$ cat src/rtl/go_board_ctrl.sv
// 9x9 Go board owner: button edges drive the cursor, placements and passes; the renderer reads cells by (row, col).
// Define GO_CURSOR_WRAP_EN to make the cursor wrap at the board edge instead of saturating.
module go_board_ctrl #(
    parameter int BOARD_N = 9,
    parameter int MOVE_W  = 7
) (
    input  logic              vclock_in,
    input  logic              reset_in,
    input  logic              up_in,
    input  logic              down_in,
    input  logic              left_in,
    input  logic              right_in,
    input  logic              place_in,
    input  logic              pass_in,
    input  logic [3:0]        rd_row_in,
    input  logic [3:0]        rd_col_in,
    output logic [1:0]        rd_state_out,
    output logic [3:0]        cursor_row_out,
    output logic [3:0]        cursor_col_out,
    output logic              turn_out,
    output logic              place_ok_out,
    output logic              place_err_out,
    output logic [MOVE_W-1:0] move_count_out,
    output logic              clearing_out,
    output logic              game_over_out
);
    localparam int         CELLS   = BOARD_N * BOARD_N;
    localparam int         IDX_W   = $clog2(CELLS);
    localparam logic [3:0] MAX_POS = 4'(BOARD_N - 1);
    localparam logic [3:0] MID_POS = 4'(BOARD_N / 2);
    localparam int B_UP = 5, B_DN = 4, B_LF = 3, B_RT = 2, B_PL = 1, B_PS = 0;

    typedef enum logic [2:0] {S_CLEAR, S_IDLE, S_CHECK, S_WRITE, S_REJECT} state_t;

    state_t              state_q;
    logic [IDX_W-1:0]    clr_idx_q;
    logic [3:0]          cursor_row_q, cursor_col_q;
    logic [3:0]          row_d, col_d;
    logic                turn_q, lat_turn_q;
    logic [IDX_W-1:0]    lat_idx_q;
    logic [MOVE_W-1:0]   move_count_q;
    logic [1:0]          pass_cnt_q;
    logic                place_ok_q, place_err_q, clearing_q, game_over_q;
    logic [5:0]          btn_prev_q, btn_level, btn_rise;
    logic [1:0]          board_q [0:CELLS-1];
    logic [1:0]          rd_state_q;
    logic                cell_empty, rd_in_range;

    function automatic logic [IDX_W-1:0] cell_idx(input logic [3:0] r, input logic [3:0] c);
        cell_idx = IDX_W'(r) * IDX_W'(BOARD_N) + IDX_W'(c);
    endfunction

    function automatic logic [3:0] step_dec(input logic [3:0] p);
`ifdef GO_CURSOR_WRAP_EN
        step_dec = (p == 4'd0) ? MAX_POS : p - 4'd1;
`else
        step_dec = (p == 4'd0) ? 4'd0 : p - 4'd1;
`endif
    endfunction

    function automatic logic [3:0] step_inc(input logic [3:0] p);
`ifdef GO_CURSOR_WRAP_EN
        step_inc = (p == MAX_POS) ? 4'd0 : p + 4'd1;
`else
        step_inc = (p == MAX_POS) ? MAX_POS : p + 4'd1;
`endif
    endfunction

    assign btn_level   = {up_in, down_in, left_in, right_in, place_in, pass_in};
    assign btn_rise    = btn_level & ~btn_prev_q;
    assign cell_empty  = (board_q[lat_idx_q] == 2'b00);
    assign rd_in_range = (rd_row_in <= MAX_POS) && (rd_col_in <= MAX_POS);

    // Opposite directions arriving together cancel; rows and columns move independently.
    always_comb begin
        row_d = cursor_row_q;
        col_d = cursor_col_q;
        if (btn_rise[B_UP] && !btn_rise[B_DN]) row_d = step_dec(cursor_row_q);
        else if (btn_rise[B_DN] && !btn_rise[B_UP]) row_d = step_inc(cursor_row_q);
        if (btn_rise[B_LF] && !btn_rise[B_RT]) col_d = step_dec(cursor_col_q);
        else if (btn_rise[B_RT] && !btn_rise[B_LF]) col_d = step_inc(cursor_col_q);
    end

    always_ff @(posedge vclock_in) begin
        if (reset_in) begin
            state_q      <= S_CLEAR;
            clr_idx_q    <= '0;
            cursor_row_q <= MID_POS;
            cursor_col_q <= MID_POS;
            turn_q       <= 1'b0;
            move_count_q <= '0;
            pass_cnt_q   <= 2'd0;
            place_ok_q   <= 1'b0;
            place_err_q  <= 1'b0;
            clearing_q   <= 1'b1;
            game_over_q  <= 1'b0;
            btn_prev_q   <= '0;
        end else begin
            btn_prev_q  <= btn_level;
            place_ok_q  <= 1'b0;
            place_err_q <= 1'b0;
            case (state_q)
                S_CLEAR: begin
                    clr_idx_q <= clr_idx_q + 1'b1;
                    if (clr_idx_q == IDX_W'(CELLS - 1)) begin
                        state_q    <= S_IDLE;
                        clearing_q <= 1'b0;
                    end
                end
                S_IDLE: begin
                    if (!game_over_q) begin
                        if (btn_rise[B_PL]) begin
                            lat_idx_q  <= cell_idx(cursor_row_q, cursor_col_q);
                            lat_turn_q <= turn_q;
                            state_q    <= S_CHECK;
                        end else begin
                            if (btn_rise[B_PS]) begin
                                turn_q     <= ~turn_q;
                                pass_cnt_q <= pass_cnt_q + 2'd1;
                                if (pass_cnt_q == 2'd1) game_over_q <= 1'b1;
                            end
                            cursor_row_q <= row_d;
                            cursor_col_q <= col_d;
                        end
                    end
                end
                S_CHECK: begin
                    if (cell_empty) begin
                        state_q    <= S_WRITE;
                        place_ok_q <= 1'b1;
                    end else begin
                        state_q     <= S_REJECT;
                        place_err_q <= 1'b1;
                    end
                end
                S_WRITE: begin
                    turn_q     <= ~lat_turn_q;
                    pass_cnt_q <= 2'd0;
                    if (move_count_q != '1) move_count_q <= move_count_q + 1'b1;
                    state_q    <= S_IDLE;
                end
                S_REJECT: state_q <= S_IDLE;
                default:  state_q <= S_CLEAR;
            endcase
        end
    end

    // The stone is committed as WRITE is entered so a reader sees it one cycle after the ok pulse.
    always_ff @(posedge vclock_in) begin
        if (!reset_in) begin
            if (state_q == S_CLEAR) board_q[clr_idx_q] <= 2'b00;
            else if (state_q == S_CHECK && cell_empty)
                board_q[lat_idx_q] <= lat_turn_q ? 2'b10 : 2'b01;
        end
    end

    always_ff @(posedge vclock_in) begin
        if (reset_in) rd_state_q <= 2'b00;
        else          rd_state_q <= rd_in_range ? board_q[cell_idx(rd_row_in, rd_col_in)] : 2'b00;
    end

    assign rd_state_out   = rd_state_q;
    assign cursor_row_out = cursor_row_q;
    assign cursor_col_out = cursor_col_q;
    assign turn_out       = turn_q;
    assign place_ok_out   = place_ok_q;
    assign place_err_out  = place_err_q;
    assign move_count_out = move_count_q;
    assign clearing_out   = clearing_q;
    assign game_over_out  = game_over_q;
endmodule
$ cat config.mk
export PLATFORM = ihp-sg13g2
export DESIGN_NAME = go_board_ctrl
export DESIGN_NICKNAME = d
export VERILOG_FILES = /design/src/rtl/go_board_ctrl.sv
export SDC_FILE = /design/constraint.sdc
export NUM_CORES = 1
export LEC_CHECK = 0
export ABC_AREA = 1
export ABC_CLOCK_PERIOD_IN_PS = 3000
export BUFFER_PORTS_ARGS = -buffer_cell sg13g2_buf_2
export CAP_MARGIN = 25
export CORE_MARGIN = 20
export CORE_UTILIZATION = 65
export DETAILED_ROUTE_END_ITERATION = 8
export PLACE_DENSITY = 0.87
export SLEW_MARGIN = 5
export SYNTH_ARGS = -nofsm -noshare
export SYNTH_HDL_FRONTEND = slang
export SYNTH_SLANG_ARGS = --single-unit
export TNS_END_PERCENT = 1
$ cat constraint.sdc
create_clock -name vclock_in -period 3 [get_ports vclock_in]
set_input_delay 0.3 -clock vclock_in [delete_from_list [all_inputs] [get_ports vclock_in]]
set_output_delay 0.3 -clock vclock_in [all_outputs]
set_load 0.05 [all_outputs]
==> impl_metrics.ini, run 1 <==
[worst_hold_path]
worstHoldStart = left_in
worstHoldEndpoint = btn_prev_q[3]
min_path_cells = 2
hold_path.class = in -> reg

[setup_path]
max_stage_delay_ns = 0.30
worstSetupEndpointType = flop
rrSetupSlack_ns = 0.24
worstRegToRegCells = 22
crit_top_cell = nand2_1
reg2reg_to = board_q[43][1]
path_class = reg -> reg
crit_chain = buf_1 > buf_2 > nand2_1 > o21ai_1 > nand2_1 > nand2_1 > nand2_1 > nand3_1 > nand3_1 > nand2_1 > nand2_1 > nand3_1 > buf_1 > buf_1 > nand4_1 > nand2_1 > nand2_1 > nor2_2 > buf_1 > nand2_2 > nand2_1 > nand2_1
arrival_ns = 2.94
cpMaxStageDelayCell = nor2_2
worstPathRequired_ns = 3.18
startpoint_type = flop
worstPathMaxFanout = 8

[global_route]
overflow = 0
grt.total_usage = 0.118
grt_max_degree = 9
grt_pass1_wl_um = 79600
grt_pass1_vias = 12611
antenna_found_initial = 0

[place]
place_area_sq_um = 26900
portBuffers = 37
gp_congestion = 0.501
dp_cells = 2184
dp_hpwl_um = 39500

[logic_synthesis]
yosysTopAreaCell = dfrbpq_1
synth_commonest_cells = 498 x nand2_1, 260 x nand3_1, 217 x dfrbpq_1
synth_flop_cell = dfrbpq_1
synthTopCellsByArea = dfrbpq_1 42%, nand2_1 14%, nand3_1 9.3%
synth-seq-cells = 217
synth_area_per_cell_sq_um = 13.5
ys_types = 32
ys_warn_count = 1
synth_top_cell_area_share = 0.420
synth.most_common_cell = nand2_1
syn-instance-count = 1878
synth_area_sq_um = 25300
ys_seq_area_frac = 0.420

[route]
wl_metal3_um = 21800
metal4_length_um = 3780
ant_nets = 0
first_iter_violations = 870
wl_metal2_um = 25300
viasPerCell = 5.91
wl_per_cell_um = 22.8
num_vias = 13203
firstDrtPassIters = 6
drc = 0
wirelength_um = 50900

[die]
row_count = 51
die_area_sq_um = 56300
initial_core_util = 0.667
core_sq_um = 37900
io-pin-count = 38
die_width_um = 237
tap_cells = 0
die_h_um = 237

[timing]
finalHoldViolCount = 0
fanout_violations = 0
holdWs_ns = 0.152
slew_headroom = 0.749
finalCritPeriodShare = 0.920
fin_skew_ns = 0.00985
setup_viol = 0
rsz0062_at_grt = no
finalMaxSlewViolations = 0
period_needed_ns = 2.76
fin_tns_setup_ns = 0
tightest_slew_ns = 0.629
maxClockFrequency_ghz = 0.362

[cells_and_area]
antenna_cells = 0
instances_no_fill = 2234
final_nets = 2250
design_area_sq_um = 28500
drive_gt1_frac = 0.0927
fillers = 1768
area_growth_pct = 12.7

[pwr]
power_density_nw_per_um2 = 235
leakage_nw = 741
vdd_ir_drop_max_mv = 4.86

[clocking]
cts.clk_slew.worst_paths_ns = 0.03
cts_tree = done
h-tree-depth = 2
clock_path_buffers = 3
cts_buffers = 33
clock_sinks = 217
cts_root_buffer = buf_8
clk-insertion-delay-late_ns = 0.31

[flow_run]
max_cap_violations = 0

[outcome]
outcome = finished clean
## cell families after synthesis
| logic type | count (synthesis) | share of synthesized area |
|---|---|---|
| AO/OA/AOI/OAI | 241 | 0.0873 |
| XOR/XNOR | 23 | 0.0132 |
| buffers and inverters | 276 | 0.110 |
| flip-flops | 217 | 0.420 |
| other | 1 | 0.000287 |
| AND/OR/NAND/NOR | 1120 | 0.369 |
## report_power, final
group	internal, mW	switching (mW)
logic	0.108	0.295
clock network	1.52	0.853
registers	3.92	0.0106
## critical path, delay by kind of cell (launching register included)
kind | cells | cell delay [ns]
buffers and inverters | 5 | 0.86
and+or+nand+nor | 16 | 1.39
AOI/OAI and AO/OA | 1 | 0.13
DFF | 1 | 0.25
## sequential cells by signal, summed over array words and instances, names as in the netlist, 2 cells and up, named ones only
| signal | cells |
|---|---|
| move_count_out | 7 |
| btn_prev_q | 6 |
| cursor_col_out | 4 |
| lat_idx_q | 7 |
| pass_cnt_q | 2 |
| state_q | 3 |
| clr_idx_q | 7 |
| board_q | 162 |
| rd_state_out | 2 |
| cursor_row_out | 4 |
## worst max-delay path by stage
stage,slack (ns),depth (start not counted),to,start
after floorplan,1.08,23,board_q[51][0],flop
after global placement,0.28,22,board_q[22][1],flop
after detailed placement,0.20,22,board_q[70][0],flop
after CTS,0.16,22,board_q[74][1],flop
after global routing,0.03,22,board_q[6][0],flop
final,0.24,22,board_q[43][1],flop
## repair_timing
item                                    in CTS  in global routing
hold buffers                                 0                  0
resized for setup                            0                  4
endpoints found under the setup margin       0                154
setup buffers                                0                 15
## cells in the final DEF, fill, tap and decap left out
| cell | synthesis | routed |
|---|---|---|
| a21o_1 | 1 | 1 |
| a21oi_1 | 96 | 96 |
| a221oi_1 | 2 | 2 |
| a22oi_1 | 5 | 5 |
| and2_1 | 31 | 31 |
| and3_1 | 3 | 3 |
| buf_1 | 57 | 153 |
| buf_16 | 6 | 29 |
| buf_2 | 17 | 60 |
| buf_4 | 8 | 2 |
| buf_8 | 43 | 26 |
| dfrbpq_1 | 217 | 216 |
| dfrbpq_2 | 0 | 1 |
| inv_1 | 141 | 142 |
| inv_2 | 1 | 1 |
| inv_4 | 2 | 2 |
| inv_8 | 1 | 1 |
| nand2_1 | 498 | 498 |
| nand2_2 | 67 | 67 |
| nand2b_1 | 24 | 24 |
| nand3_1 | 260 | 260 |
| nand3b_1 | 17 | 17 |
| nand4_1 | 16 | 16 |
| nor2_1 | 106 | 106 |
| nor2_2 | 18 | 18 |
| nor2b_1 | 40 | 40 |
| nor3_1 | 35 | 35 |
| nor4_1 | 4 | 4 |
| o21ai_1 | 137 | 137 |
| or3_1 | 1 | 1 |
| tiehi | 1 | 217 |
| xnor2_1 | 20 | 20 |
| xor2_1 | 3 | 3 |
## per-layer routing
metal	track usage	up-vias	share of wire
Metal3	0.184	620	0.43
Metal1	-	6741	-
Metal2	0.296	5838	0.50
Metal4	0.00429	4	0.074
Metal5	0	-	0.00041
## metrics by stage
| step | power, mW | worst slack, ns | utilization |
|---|---|---|---|
| after floorplan | 4.27 | 1.08 | - |
| after global placement | 4.33 | 0.284 | 0.708 |
| after detailed placement | 4.35 | 0.198 | 0.708 |
| after CTS | 6.69 | 0.155 | 0.746 |
| after global routing | 6.85 | 0.0332 | 0.752 |
| final | 6.71 | 0.239 | 0.752 |
## area by class of cell
type	count	area, sq um	share of cell area
repair buffers	236	2180	0.0764
tie cells	217	1570	0.0552
multi-input cells	1384	11900	0.416
flip-flops and latches	217	10600	0.373
clock buffers	34	1430	0.0503
clock inverters	1	5.44	0.000191
inverters	145	815	0.0286
Note: power is estimated with default switching activity, not from simulation.
==> inputs of run 2 (changes only) <==
- CORE_UTILIZATION: 65 -> 30
- PLACE_DENSITY: 0.87 -> 0.47
==> impl_metrics.ini, run 2 (synthesis results as in run 1) <==
[place]
place_area_sq_um = 27200
gp_congestion = 0.482
portBuffers = 37
place_ws_ns = 0.166
dp_hpwl_um = 44100
dp_cells = 2210

[pwr]
power_density_nw_per_um2 = 239
vdd_ir_drop_max_mv = 3.82
leakage_nw = 3480

[die]
initial_core_util = 0.304
io-pin-count = 38
die_width_um = 330
die_area_sq_um = 109000
tap_cells = 0
die_h_um = 330
core_sq_um = 83300
row_count = 76

[timing]
finalCritPeriodShare = 0.935
worst_slack_ns = 0.195
finalHoldViolCount = 0
tightest_slew_ns = 0.601
fanout_violations = 0
maxClockFrequency_ghz = 0.357
rsz0062_at_grt = yes
finalMaxSlewViolations = 0
fin_tns_setup_ns = 0
period_needed_ns = 2.80
setup_viol = 0
fin_skew_ns = 0.00716
slew_headroom = 0.760

[cells_and_area]
final_nets = 2270
area_growth_pct = 14.2
instances_no_fill = 2254
design_area_sq_um = 28900
multiInputGateArea_sq_um = 11900
antenna_cells = 0
fillers = 5657
layout_commonest_cell = nand2_1
regArea_sq_um = 10600
largest_reg_flops = 162
post-route-util = 0.347
drive_gt1_frac = 0.102
final_cell_mix = 498 x nand2_1, 260 x nand3_1, 217 x dfrbpq_1, 217 x tiehi, 149 x buf_1
regMostFlops = board_q

[route]
firstDrtPassIters = 4
ant_nets = 0
viasPerCell = 5.52
metal4_length_um = 872
drc = 0
wl_metal3_um = 26100
wl_per_cell_um = 24.8
first_iter_violations = 432
wirelength_um = 55900
num_vias = 12440
wl_metal2_um = 28900

[setup_path]
worstSetupEndpointType = flop
rrSetupSlack_ns = 0.20
startpoint_type = flop
worstPathRequired_ns = 3.14
worstRegToRegCells = 16
worstPathMaxFanout = 8
arrival_ns = 2.94
path_class = reg -> reg
reg2reg_to = board_q[28][1]

[clocking]
clk-insertion-delay-late_ns = 0.26
cts_tree = done
h-tree-depth = 2
clock_sinks = 217
cts_root_buffer = buf_16
clock_path_buffers = 3
cts_buffers = 33
cts.clk_slew.worst_paths_ns = 0.03

[worst_hold_path]
worstHoldEndpoint = btn_prev_q[3]
hold_path.class = in -> reg
min_path_cells = 2
worstHoldStart = left_in

[global_route]
antenna_found_initial = 0
metal4_usage = 0
grt_pass1_wl_um = 85600
metal2_usage = 0.153
grt_max_degree = 9
gr-usage-metal3 = 0.119
grt.total_usage = 0.0672
grt_pass1_vias = 12931
overflow = 0
top_usage_layer = Metal2

[flow_run]
max_cap_violations = 0

[outcome]
outcome = finished clean
[run 2: cell types whose count changed in the layout (fill, tap and decap cells not counted), sizes merged]
cell  change
buf      +20
[run 2: metal layers]
layer / vias up / part of all wire
Metal3: 124 / 0.47
Metal4: 0 / 0.016
Metal2: 5547 / 0.52
Metal5: - / 0
Metal1: 6769 / -
[run 2: how the worst max path moves through the flow]
stage,start,end
floorplan,flop,board_q[51][0]
global placement,flop,board_q[18][0]
detailed placement,flop,board_q[33][1]
CTS,flop,board_q[37][1]
global route,flop,board_q[20][1]
finish,flop,board_q[28][1]
[run 2: power breakdown]
group          internal (mW)  switching, mW
clock network           1.65          0.902
logic                  0.121          0.309
registers               3.92        0.00861
[run 2: what timing repair did]
| action | CTS | global route |
|---|---|---|
| endpoints found under the setup margin | 0 | 128 |
| resized for setup | 0 | 1 |
| hold buffers | 0 | 0 |
| setup buffers | 0 | 9 |
| hold endpoints to repair | 0 | 0 |
[run 2: cell type report]
cell class | count | area share
multi-input cells | 1384 | 0.411
flip-flops and latches | 217 | 0.368
repair buffers | 256 | 0.0850
tie cells | 217 | 0.0545
clock buffers | 34 | 0.0534
inverters | 145 | 0.0282
clock inverters | 1 | 0.000188
[run 2: worst max-delay path, cell delays in order (launching register included)]
cell and delay [ns]:
dfrbpq_1 0.31, buf_1 0.23, buf_1 0.18, nand3b_1 0.12, nand3b_1 0.07, nand3b_1 0.14, nand3_1 0.07, nand3_1 0.24
nand3_1 0.22, buf_1 0.18, nand2_1 0.07, nand2_1 0.06, nand2_1 0.11, nor2_2 0.28, buf_2 0.23, nand3_1 0.11
nand2_1 0.05
[run 2: per-stage QoR]
stage / total power [mW] / hold WS, ns
after floorplan: 4.27 / 0.265
after global placement: 4.39 / 0.276
after detailed placement: 4.39 / 0.279
after CTS: 6.98 / 0.150
after global routing: 7.14 / 0.151
final: 6.91 / 0.199
==> inputs of run 3 (changes only) <==
- REMOVE_ABC_BUFFERS: not set -> 1
==> impl_metrics.ini, run 3 (synthesis results as in run 1) <==
[clocking]
h-tree-depth = 2
cts_buffers = 33
clock_path_buffers = 3
cts_tree = done
cts.clk_slew.worst_paths_ns = 0.03
cts_root_buffer = buf_16
cts_hold_buf = 0
clk-insertion-delay-late_ns = 0.26
clock_sinks = 217

[route]
drc = 0
num_vias = 12500
ant_nets = 0
viasPerCell = 5.55
firstDrtPassIters = 5
metal4_length_um = 1320
wl_metal3_um = 26100
wl_per_cell_um = 25.2
wirelength_um = 56700
wl_metal2_um = 29300
first_iter_violations = 535

[global_route]
top_usage_layer = Metal2
metal2_usage = 0.162
antenna_found_initial = 0
grt_pass1_vias = 12654
grt_pass1_wl_um = 86600
grt_max_degree = 9
metal4_usage = 0.000743
grt.total_usage = 0.0684
overflow = 0
gr-usage-metal3 = 0.115

[cells_and_area]
fillers = 5561
layout_commonest_cell = nand2_1
antenna_cells = 0
drive_gt1_frac = 0.0977
final_nets = 2267
regMostFlops = board_q
final_cell_mix = 498 x nand2_1, 260 x nand3_1, 217 x tiehi, 216 x dfrbpq_1, 157 x buf_1
largest_reg_flops = 162
post-route-util = 0.346
design_area_sq_um = 28800
area_growth_pct = 13.8

[pwr]
power_density_nw_per_um2 = 241
vdd_ir_drop_max_mv = 9.90
power_mw = 6.95
leakage_nw = 3500

[setup_path]
crit_chain = buf_4 > buf_2 > nand2_1 > o21ai_1 > nand2_1 > nand2_1 > nand2_1 > nand3_1 > nand3_1 > nand2_1 > nand2_1 > nand3_1 > buf_1 > buf_1 > nand4_1 > nand2_1 > nand2_1 > nor2_2 > buf_1 > nand2_2 > nand2_1 > nand2_1
arrival_ns = 2.89
worstSetupEndpointType = flop
worstPathMaxFanout = 7
cpMaxStageDelayCell = nor2_2
path_buf_inv = 5
worstPathRequired_ns = 3.14
crit_family = simple AND/OR/NAND/NOR gates
startpoint_type = flop
crit_top_cell = nand2_1
path_class = reg -> reg
max_stage_delay_ns = 0.26

[timing]
slew_headroom = 0.831
fin_tns_setup_ns = 0
maxClockFrequency_ghz = 0.364
finalCritPeriodShare = 0.916
finalMaxSlewViolations = 0
fin_skew_ns = 0.00894
fanout_violations = 0
period_needed_ns = 2.75
finalHoldViolCount = 0
rsz0062_at_grt = yes
setup_viol = 0
tightest_slew_ns = 0.423
worst_slack_ns = 0.253

[place]
portBuffers = 37
place_area_sq_um = 27100
gp_congestion = 0.487
dp_hpwl_um = 44600
place_ws_ns = 0.0641

[worst_hold_path]
hold_path.class = in -> reg

[die]
initial_core_util = 0.304
io-pin-count = 38
die_area_sq_um = 109000
die_h_um = 330
row_count = 76
core_sq_um = 83300
die_width_um = 330
tap_cells = 0

[outcome]
outcome = finished clean

[flow_run]
max_cap_violations = 0
run 3: changes by cell type in the layout (fill, tap and decap cells not counted), sizes merged:
cell / previous run / this run
buf: 290 / 287
run 3: worst paths after layout:
kind / slack [ns] / depth (start not counted) / from / endpoint
worst max-delay path: 0.25 / 22 / flop / board_q[21][1]
worst min-delay path: 0.20 / 3 / pass_in / btn_prev_q[0]
worst max register to register: 0.25 / 22 / flop / board_q[21][1]
worst min register to register: 0.28 / 2 / board_q[9][0] / board_q[9][0]
run 3: power by group:
part           internal [mW]  switching, mW
registers               3.92         0.0120
clock network           1.65          0.932
logic                  0.122          0.307
total                   5.69           1.25
run 3: per-stage QoR:
stage,hold WS [ns],std cells
finish,0.198,2251
global route,0.147,2251
CTS,0.147,2242
detailed placement,0.277,2207
global placement,0.277,2207
floorplan,0.266,1963
run 3: cell type report:
cell class	count	area, sq um	share of cell area
Clock buffer	34	1540	0.0536
Clock inverter	1	5.44	0.000189
Inverter	145	815	0.0283
Multi-Input combinational cell	1384	11900	0.412
Sequential cell	217	10600	0.369
Tie cell	217	1570	0.0547
Timing Repair Buffer	253	2360	0.0818
run 3: what timing repair did:
action	in CTS	in global routing
endpoints found under the setup margin	0	160
resized for setup	0	13
setup buffers	0	9
run 3: layer usage:
metal   up-vias  part of all wire
Metal1     6771                 -
Metal2     5568              0.52
Metal3      161              0.46
Metal4        0             0.023
Metal5        -                 0
run 3: worst register-to-register path: cells and delay by family, from the launching register on:
kind | cells | stage delay (ns)
AND/OR/NAND/NOR | 16 | 1.49
buffers and inverters | 5 | 0.80
flip-flops | 1 | 0.25
AO/OA/AOI/OAI | 1 | 0.09
